### src/rtl/src_hazard_tracker.sv
// Operand-source decode plus in-flight destination scoreboard: load-use stall and per-operand forward selects.
// Decode/stall/forward are combinational in D; scoreboard shift and stall counter update on the next clk edge; stall holds D/F.

`ifndef IROP
`define IROP 6'b000000
`endif
`ifndef IJ
`define IJ   6'b000010
`endif
`ifndef IJAL
`define IJAL 6'b000011
`endif
`ifndef IBEQ
`define IBEQ 6'b000100
`endif
`ifndef IBNE
`define IBNE 6'b000101
`endif
`ifndef ISW
`define ISW  6'b101011
`endif

module src_hazard_tracker #(
    parameter int DEPTH    = 3,
    parameter int ALU_RDY  = 0,
    parameter int LOAD_RDY = 1,
    parameter int CNT_W    = 16,
    localparam int FW      = $clog2(DEPTH + 1)
) (
    input  logic             clk,
    input  logic             rst_n,
    input  logic [5:0]       D_op,
    input  logic [4:0]       D_rs,
    input  logic [4:0]       D_rt,
    input  logic             D_valid,
    input  logic             D_wen,
    input  logic             D_isload,
    input  logic [4:0]       D_dst,
    input  logic             E_flush,
    output logic [4:0]       d_srcA,
    output logic [4:0]       d_srcB,
    output logic             stall,
    output logic [FW-1:0]    fwdA,
    output logic [FW-1:0]    fwdB,
    output logic [CNT_W-1:0] stall_cnt
);

    typedef struct packed {
        logic       v;
        logic [4:0] dst;
        logic       ld;
    } entry_t;

    typedef struct packed {
        logic          haz;
        logic [FW-1:0] fwd;
    } sel_t;

    entry_t [DEPTH-1:0] sb;
    sel_t               sel_a;
    sel_t               sel_b;

    // Scan oldest to youngest so the youngest matching producer is the one kept.
    function automatic sel_t resolve(input logic [4:0] src, input entry_t [DEPTH-1:0] tab);
        sel_t r;
        int   k;
        logic ld_hit;
        r      = '0;
        k      = -1;
        ld_hit = 1'b0;
        for (int i = DEPTH - 1; i >= 0; i--) begin
            if (tab[i].v && tab[i].dst == src) begin
                k      = i;
                ld_hit = tab[i].ld;
            end
        end
        if (src != 5'd0 && k >= 0) begin
            if (k >= (ld_hit ? LOAD_RDY : ALU_RDY))
                r.fwd = FW'(k + 1);
            else
                r.haz = 1'b1;
        end
        return r;
    endfunction

    always_comb begin
        d_srcA = 5'd0;
        d_srcB = 5'd0;
        if (D_valid) begin
            case (D_op)
                `IROP, `ISW, `IBEQ, `IBNE: begin
                    d_srcA = D_rs;
                    d_srcB = D_rt;
                end
                `IJ, `IJAL: begin
                    d_srcA = 5'd0;
                    d_srcB = 5'd0;
                end
                default: d_srcA = D_rs;
            endcase
        end
    end

    always_comb begin
        sel_a = resolve(d_srcA, sb);
        sel_b = resolve(d_srcB, sb);
        stall = (sel_a.haz | sel_b.haz) & ~E_flush;
        fwdA  = sel_a.fwd;
        fwdB  = sel_b.fwd;
    end

    // A stalled or flushed D instruction enters E as a bubble.
    always_ff @(posedge clk) begin
        if (!rst_n) begin
            sb        <= '0;
            stall_cnt <= '0;
        end else begin
            for (int i = 1; i < DEPTH; i++)
                sb[i] <= sb[i-1];
            sb[0] <= '{v:   D_valid & D_wen & (D_dst != 5'd0) & ~stall & ~E_flush,
                       dst: D_dst,
                       ld:  D_isload};
            if (stall && stall_cnt != {CNT_W{1'b1}})
                stall_cnt <= stall_cnt + 1'b1;
        end
    end

endmodule

### config.mk
export PLATFORM = asap7
export DESIGN_NAME = src_hazard_tracker
export DESIGN_NICKNAME = d
export VERILOG_FILES = /design/src/rtl/src_hazard_tracker.sv
export SDC_FILE = /design/constraint.sdc
export NUM_CORES = 1
export LEC_CHECK = 0
export ABC_AREA = 1
export BUFFER_PORTS_ARGS = -buffer_cell BUFx2_ASAP7_75t_R
export CAP_MARGIN = 20
export CORE_ASPECT_RATIO = 1.1
export CORE_MARGIN = 1.5
export CORE_UTILIZATION = 45
export CORNER = BC
export CTS_BUF_LIST = BUFx8_ASAP7_75t_R BUFx16f_ASAP7_75t_R
export DETAILED_ROUTE_END_ITERATION = 7
export PLACE_DENSITY = 0.75
export SYNTH_ARGS = -nofsm -noshare
export SYNTH_HDL_FRONTEND = slang
export SYNTH_SLANG_ARGS = --single-unit
export TNS_END_PERCENT = 1
### constraint.sdc
# times in ps, capacitances in fF
create_clock -name clk -period 250 [get_ports clk]
set_input_delay 25 -clock clk [delete_from_list [all_inputs] [get_ports clk]]
set_output_delay 25 -clock clk [all_outputs]
set_load 2 [all_outputs]
### asap7_excerpts/config.mk
# Excerpt of asap7/config.mk
# The design's config.mk overrides what is set with ?=.
export DONT_USE_CELLS          = *x1p*_ASAP7* *xp*_ASAP7*
export DONT_USE_CELLS          += SDF* ICG*
export IO_PLACER_H             ?= M4
export IO_PLACER_V             ?= M5
export PLACE_DENSITY ?= 0.60
export MIN_ROUTING_LAYER       ?= M2
export MIN_CLK_ROUTING_LAYER   ?= M4
export MAX_ROUTING_LAYER       ?= M7
### asap7_excerpts/tech.lef
# Excerpt of asap7/lef/asap7_tech_1x_201209.lef
LAYER M2
  TYPE ROUTING ;
  DIRECTION HORIZONTAL ;
  WIDTH 0.018 ;
  PITCH 0.045 0.036 ;
END M2
LAYER M3
  TYPE ROUTING ;
  DIRECTION VERTICAL ;
  PITCH 0.036 ;
  WIDTH 0.018 ;
END M3
LAYER M4
  TYPE ROUTING ;
  DIRECTION HORIZONTAL ;
  PITCH 0.048 ;
  WIDTH 0.024 ;
END M4
LAYER M5
  TYPE ROUTING ;
  DIRECTION VERTICAL ;
  PITCH 0.048 ;
  WIDTH 0.024 ;
END M5
LAYER M6
  TYPE ROUTING ;
  DIRECTION HORIZONTAL ;
  PITCH 0.064 ;
  WIDTH 0.032 ;
END M6
LAYER M7
  TYPE ROUTING ;
  DIRECTION VERTICAL ;
  PITCH 0.064 ;
  WIDTH 0.032 ;
  TYPE ROUTING ;
  DIRECTION VERTICAL ;
END M7
# Excerpt of asap7/lef/asap7sc7p5t_28_R_1x_220121a.lef
SITE asap7sc7p5t
  CLASS CORE ;
  SIZE 0.054 BY 0.270 ;
END asap7sc7p5t
### asap7_excerpts/setRC.tcl
# Excerpt of asap7/setRC.tcl
# Resistance in kohm and capacitance in fF, per um of wire. Final timing uses extracted values instead.
set_layer_rc -layer M2 -resistance 4.62311E-02 -capacitance 1.84542E-01
set_layer_rc -layer M3 -resistance 3.63251E-02 -capacitance 1.53955E-01
set_layer_rc -layer M4 -resistance 2.03083E-02 -capacitance 1.89434E-01
set_layer_rc -layer M5 -resistance 1.93005E-02 -capacitance 1.71593E-01
set_layer_rc -layer M6 -resistance 1.18619E-02 -capacitance 1.76146E-01
set_layer_rc -layer M7 -resistance 1.25311E-02 -capacitance 1.47030E-01
set_wire_rc -signal -resistance 3.23151E-02 -capacitance 1.73323E-01
set_wire_rc -clock -resistance 5.13971E-02 -capacitance 1.44549E-01
### asap7_excerpts/cells.lib
/* Parts of the Liberty data used for synthesis and timing (excerpt, values as in the source). It
   holds, for a selection of cell families, the type with the most total area after synthesis. Some
   cells of the worst setup path after layout are included. Some of that path's arcs have their
   delay table, in full. Units and nominal conditions, the same in each file, are given once. Other
   cells, attributes and tables are omitted. */
/* asap7/lib/NLDM/asap7sc7p5t_AO_RVT_FF_nldm_211120.lib.gz */
library (asap7sc7p5t_AO_RVT_FF_nldm_211120) {
  delay_model : table_lookup;
  capacitive_load_unit (1,ff);
  leakage_power_unit : "1pW";
  time_unit : "1ps";
  voltage_unit : "1V";
  nom_temperature : 0;
  nom_voltage : 0.77;
  operating_conditions (PVT_0P77V_0C) {
    process : 1;
    temperature : 0;
    voltage : 0.77;
  }
  lu_table_template (delay_template_7x7_x1) {
    variable_1 : input_net_transition;
    variable_2 : total_output_net_capacitance;
  }
  cell (AOI21x1_ASAP7_75t_R) {
    area : 0.11664;
    leakage_power () {
      value : 80.7926;
    }
    pin (Y) {
      direction : output;
      function : "(!A1 * !B) + (!A2 * !B)";
      max_capacitance : 23.04;
      timing () {
        related_pin : "A1";
        timing_sense : negative_unate;
        timing_type : combinational;
        cell_fall (delay_template_7x7_x1) {
          index_1 ("5, 10, 20, 40, 80, 160, 320");
          index_2 ("0.36, 0.72, 1.44, 2.88, 5.76, 11.52, 23.04");
          values ( \
            "5.51302, 6.27538, 7.81533, 10.717, 16.4825, 28.006, 50.8797", \
            "6.77372, 7.69023, 9.24866, 12.1756, 17.986, 29.4438, 52.3248", \
            "8.44254, 9.59539, 11.6772, 15.1407, 21.0177, 32.4802, 55.4342", \
            "10.4824, 11.9973, 14.7353, 19.315, 26.7816, 38.7361, 61.7303", \
            "13.1093, 15.0136, 18.5546, 24.4104, 34.1951, 49.7309, 74.2689", \
            "16.2209, 18.8144, 23.2146, 30.9291, 43.7946, 63.9627, 95.6894", \
            "19.7663, 23.1971, 29.0165, 39.1292, 55.4806, 82.2676, 123.431" \
          );
        }
      }
    }
    pin (A1) {
      direction : input;
      capacitance : 1.23979;
    }
    pin (A2) {
      direction : input;
      capacitance : 1.08977;
    }
    pin (B) {
      direction : input;
      capacitance : 1.24162;
    }
  }
}
/* asap7/lib/NLDM/asap7sc7p5t_INVBUF_RVT_FF_nldm_220122.lib.gz */
library (asap7sc7p5t_INVBUF_RVT_FF_nldm_211120) {
  lu_table_template (delay_template_7x7_x1) {
    variable_1 : input_net_transition;
    variable_2 : total_output_net_capacitance;
  }
  cell (BUFx3_ASAP7_75t_R) {
    area : 0.08748;
    pin (Y) {
      direction : output;
      function : "A";
      max_capacitance : 92.16;
      timing () {
        related_pin : "A";
        timing_sense : positive_unate;
        timing_type : combinational;
        cell_fall (delay_template_7x7_x1) {
          index_1 ("5, 10, 20, 40, 80, 160, 320");
          index_2 ("1.44, 2.88, 5.76, 11.52, 23.04, 46.08, 92.16");
          values ( \
            "12.1753, 13.7857, 16.5021, 21.2998, 30.376, 48.2728, 83.9723", \
            "13.7892, 15.4008, 18.1104, 22.91, 31.9999, 49.9048, 85.5989", \
            "16.8735, 18.4813, 21.196, 26.0084, 35.091, 52.977, 88.6855", \
            "21.4569, 23.1935, 26.0286, 30.9357, 40.0614, 57.9568, 93.6266", \
            "27.9178, 29.7985, 32.795, 37.8172, 47.0131, 64.9496, 100.498", \
            "36.7644, 38.8452, 42.1467, 47.4446, 56.6964, 74.5096, 110.114", \
            "49.6091, 51.953, 55.6697, 61.3955, 71.0156, 88.8578, 124.479" \
          );
        }
      }
    }
    pin (A) {
      direction : input;
      capacitance : 0.693513;
    }
  }
}
/* asap7/lib/NLDM/asap7sc7p5t_SIMPLE_RVT_FF_nldm_211120.lib.gz */
library (asap7sc7p5t_SIMPLE_RVT_FF_nldm_250407) {
  cell (NAND3x1_ASAP7_75t_R) {
    area : 0.16038;
    cell_leakage_power : 109.163;
    leakage_power () {
      value : 109.163;
    }
    pin (Y) {
      direction : output;
      function : "(!A) + (!B) + (!C)";
      max_capacitance : 46.08;
    }
    pin (A) {
      direction : input;
      capacitance : 1.42068;
    }
    pin (B) {
      direction : input;
      capacitance : 1.38196;
    }
    pin (C) {
      direction : input;
      capacitance : 1.33341;
    }
  }
  cell (NOR2x1_ASAP7_75t_R) {
    area : 0.08748;
    cell_leakage_power : 45.8729;
    leakage_power () {
      value : 45.8729;
    }
    pin (Y) {
      direction : output;
      function : "(!A * !B)";
      max_capacitance : 46.08;
    }
    pin (A) {
      direction : input;
      capacitance : 1.08944;
    }
    pin (B) {
      direction : input;
      capacitance : 1.10419;
    }
  }
  cell (XOR2x2_ASAP7_75t_R) {
    area : 0.16038;
    cell_leakage_power : 157.72;
    leakage_power () {
      value : 157.72;
    }
    pin (Y) {
      direction : output;
      function : "(A * !B) + (!A * B)";
      max_capacitance : 92.16;
    }
    pin (A) {
      direction : input;
      capacitance : 0.995826;
    }
    pin (B) {
      direction : input;
      capacitance : 1.08174;
    }
  }
}
/* asap7/lib/NLDM/asap7sc7p5t_SEQ_RVT_FF_nldm_220123.lib */
library (asap7sc7p5t_SEQ_RVT_FF_nldm_220123) {
  cell (DFFHQNx1_ASAP7_75t_R) {
    area : 0.2916;
    leakage_power () {
      value : 150.698;
    }
    pin (QN) {
      direction : output;
      function : "IQN";
      max_capacitance : 46.08;
    }
    pin (CLK) {
      direction : input;
      capacitance : 0.52201;
    }
    pin (D) {
      direction : input;
      capacitance : 0.62135;
    }
    ff (IQN,IQNN) {
      clocked_on : "CLK";
      next_state : "!D";
    }
  }
}
Use of the excerpt's cells after synthesis
- cells by type (library cell ; number ; area of all instances (um^2)):
    DFFHQNx1 ; 35 ; 10.206
    XOR2x2 ; 32 ; 5.132
    NOR2x1 ; 51 ; 4.461
    AOI21x1 ; 26 ; 3.033
    NAND3x1 ; 15 ; 2.406
    BUFx3 ; 2 ; 0.175
    types not in the excerpt (19) ; 162 ; 14.084
    total ; 323 ; 39.497

Worst setup path after layout, arc by arc
Loads are pin plus wire capacitance. Wire resistance can move a delay away from a plain table lookup.
- kind: input port to output port
- arrival at the input port: 25.0 ps
- arcs (library cell ; timing arc ; transitions ; wire delay to the input (ps) ; input transition (ps) ; load capacitance (fF) ; arc delay (ps)):
    BUFx3 ; A->Y ; fall->fall ; 0.1 ; 0.2 ; 6.21 ; 14.9
    NAND2x2 ; B->Y ; fall->rise ; 0.9 ; 14.6 ; 3.27 ; 11.8
    NOR2x2 ; B->Y ; rise->fall ; 0.3 ; 15.6 ; 2.08 ; 9.2
    NAND2x2 ; A->Y ; fall->rise ; 0.2 ; 11.0 ; 6.23 ; 16.1
    AOI21x1 ; A1->Y ; rise->fall ; 0.5 ; 24.4 ; 2.83 ; 15.8
    BUFx6f ; A->Y ; fall->fall ; 0.3 ; 20.5 ; 3.03 ; 16.6
    XOR2x2 ; B->Y ; fall->rise ; 0.2 ; 6.4 ; 1.26 ; 23.9
    NAND2x1 ; A->Y ; rise->fall ; 0.1 ; 8.6 ; 0.95 ; 6.8
    OR4x1 ; B->Y ; fall->fall ; 0.1 ; 7.9 ; 1.78 ; 28.2
    OAI21x1 ; A1->Y ; fall->rise ; 0.3 ; 15.8 ; 2.12 ; 14.5
    AND2x2 ; B->Y ; rise->rise ; 0.2 ; 20.7 ; 1.07 ; 18.2
    NOR2x1 ; A->Y ; rise->fall ; 0.0 ; 7.5 ; 0.73 ; 7.7
    BUFx3 ; A->Y ; fall->fall ; 0.1 ; 9.6 ; 2.24 ; 14.5
- arrival time: 226.6 ps
- data required time: 225.0 ps
- path slack: -1.6 ps

==> out/metrics.cfg <==
[sta]
finalCritPeriodShare_pct=100.7
layout_setup_ws_ps=-1.650
layout_min_cycle_time_ps=251.6
hold_violations=0
max_freq_ghz=3.974
rsz0062_at_grt=yes
relSlewSlack_pct=64.59
setup-tns-final_ps=-1.650
slew_violations=0
setup_viol=1
fin_skew_ps=1.506
worstMarginPinSlew_ps=113.3

[synthesis]
yosys-top-cells-area=DFFHQNx1 (26%), XOR2x2 (13%), NOR2x1 (11%), AOI21x1 (7.7%), NAND3x1 (6.1%)
synth_area_per_cell_sq_um=0.1223
synth_nets=350
ys_types=25
yosys.area.top_type=DFFHQNx1
yosysSeqAreaShare_pct=25.84
synth-seq-cells=35
synthesis.instances=323
yosysTopAreaCellShare_pct=25.84
yosys_warnings=1
syn_area_sq_um=39.50

[routing]
finalWirelength_um=775
drc=0
vias_per_cell=5.768
drtIter0Drc=17
antenna_left=0
routedWlPerCell_um=1.553
vias=2878
dr.pass1.iters=3

[worst_setup_path]
start_kind=primary input
crit_path_end_kind=output port
worstPathRequired_ps=225
ff2ff_path_depth=13
worstSetupPathType=primary input to output port
rrSetupSlack_ps=6
crit_fanout=5
r2r-start=stall_cnt[0]
r2r_end=stall_cnt[4]
cp.arrival_ps=227

[run_status]
failed_checks=setup timing
outcome=finished with violations

[placed_design]
dpl_worst_slack_ps=-8.978
dp_hpwl_um=668.7
place_area_sq_um=48.76
io_buffers=57
gp_congestion=0.5434
dp.cells=482

[floorplanning]
fp.dieArea_sq_um=153.0
fp-row-count=35
ios=58
initial_utilization_pct=46.91
core_sq_um=84.20
fp.dieH_um=12.83
die_x_um=11.93

[layout]
drive_gt1_share_pct=44.76
areaGrowthSynthToFinish_pct=30.53
fin_nets=455
final_area_sq_um=51.55
n_antenna_cell=0
fillers=432
finalNonFillerCells=499

[grt]
grtUsagem4_pct=1.445
grt_util_m3_pct=12.78
m2_usage_pct=14.93
gr-max-usage-layer=M2
gr-total-overflow=0
grt_start_max_net_pins=16
grt_pass1_vias=2809
grt_pass1_wl_um=1275
track_usage_pct=6.479

[cts]
cts_root_buf=BUFx8
cts.sinks=35
cts_tree=built
clock_latency_ps=36
cts_inserted_buffers=5
clock_path_buffers=2
htree_levels=2
path_clk_slew_ps=11
cts_hold_buf=0

[hold_path]
whs_path_depth=2
holdPathEnd=sb[0]
hp-class=primary input to flop
hold_start=D_isload

[power]
power.density_nw_per_um2=9700
combPwrFrac_pct=22.7
vdd_ir_drop_max_mv=4.575
p_int_mw=0.3686
p_clk_share_pct=33.2
p_sw_mw=0.1315
p_leak_nw=36.23
switching_share_pct=26.29
p_seq_share_pct=44.1

[run]
cap_violations=0

[per-layer routing]
layer	wire [um]	up-vias
M7	0	-
M6	0	0
M5	39	0
M4	53	42
M3	373	123
M2	309	1509
M1	-	1204
[cells by family after synthesis]
group | share of synthesized area [%]
AND/OR/NAND/NOR | 35.66
buffers and inverters | 8.712
flip-flops | 25.84
AO/OA/AOI/OAI | 14.77
XOR/XNOR | 15.02
[timing repair]
action,CTS,global route
resized for setup,4,27
pin swaps,4,21
setup buffers,1,8
setup endpoints to repair,5,10
[worst max path at each step]
stage	startpoint	to	slack (ps)	depth (start not counted)
floorplan	stall_cnt[0]	stall_cnt[6]	-1	12
global route	D_op[5]	fwdA[1]	-7	14
CTS	D_op[4]	fwdA[1]	-3	12
detailed placement	D_op[5]	fwdA[0]	-9	14
finish	D_op[3]	fwdB[0]	-2	13
global placement	D_op[5]	fwdA[0]	-6	14
[power groups by stage]
stage / clock network (mW) / registers, mW / logic [mW]
floorplan: 0 / 0.226 / 0.0726
global placement: 0 / 0.226 / 0.103
detailed placement: 0 / 0.226 / 0.104
CTS: 0.169 / 0.220 / 0.104
global route: 0.177 / 0.220 / 0.118
finish: 0.166 / 0.220 / 0.113
[metrics by stage]
step,util (%),hold WS [ps],total power [mW]
4_1_cts,59.29,1.095,0.4939
3_5_place_dp,57.90,36.40,0.3303
2_1_floorplan,-,27.15,0.2988
5_1_grt,61.23,0.7685,0.5151
6_report,61.23,1.488,0.5001
3_3_place_gp,57.90,35.91,0.3293
[final cells by class]
type                       count  area (sq um)  area share, %
multi-input combinational    223         26.03          50.48
inverter                      56         2.712          5.260
clock inverter                 3        0.1458         0.2828
clock buffer                   5        0.8748          1.697
sequential                    35         10.21          19.80
tap                           70         2.041          3.959
timing repair buffer         107         9.550          18.52
[Yosys cell counts]
master / instances
XNOR2x2: 5
BUFx4f: 1
BUFx2: 4
AO21x1: 8
OR5x1: 1
AND5x1: 2
NAND3x2: 1
AOI21x1: 26
AND4x1: 1
DFFHQNx1: 35
BUFx6f: 2
NOR2x1: 51
INVx1: 48
AND2x2: 15
NOR3x1: 5
OAI21x1: 18
NAND2x1: 26
NAND3x1: 15
XOR2x2: 32
AND3x1: 6
BUFx3: 2
OR4x1: 1
NAND2x2: 6
INVx2: 8
NOR2x2: 4
[flip-flops by register name, indices dropped and copies added, names as in the netlist]
register	flops
sb	19
stall_cnt	16
[cells in the final DEF, fill, tap and decap left out, drive strengths merged, types with 8 or more instances in the layout]
master / n
BUF: 112
INV: 59
NOR2: 55
DFFHQN: 35
XOR2: 32
NAND2: 32
AOI21: 26
OAI21: 18
NAND3: 16
AND2: 15
AO21: 8
[worst max-delay path, stage by stage]
cell	delay, ps
BUFx3	15
NAND2x2	12
NOR2x2	9
NAND2x2	16
AOI21x1	16
BUFx6f	17
XOR2x2	24
NAND2x1	7
OR4x1	28
OAI21x1	14
AND2x2	18
NOR2x1	8
BUFx3	14
Note: power is estimated with default switching activity, not from simulation.
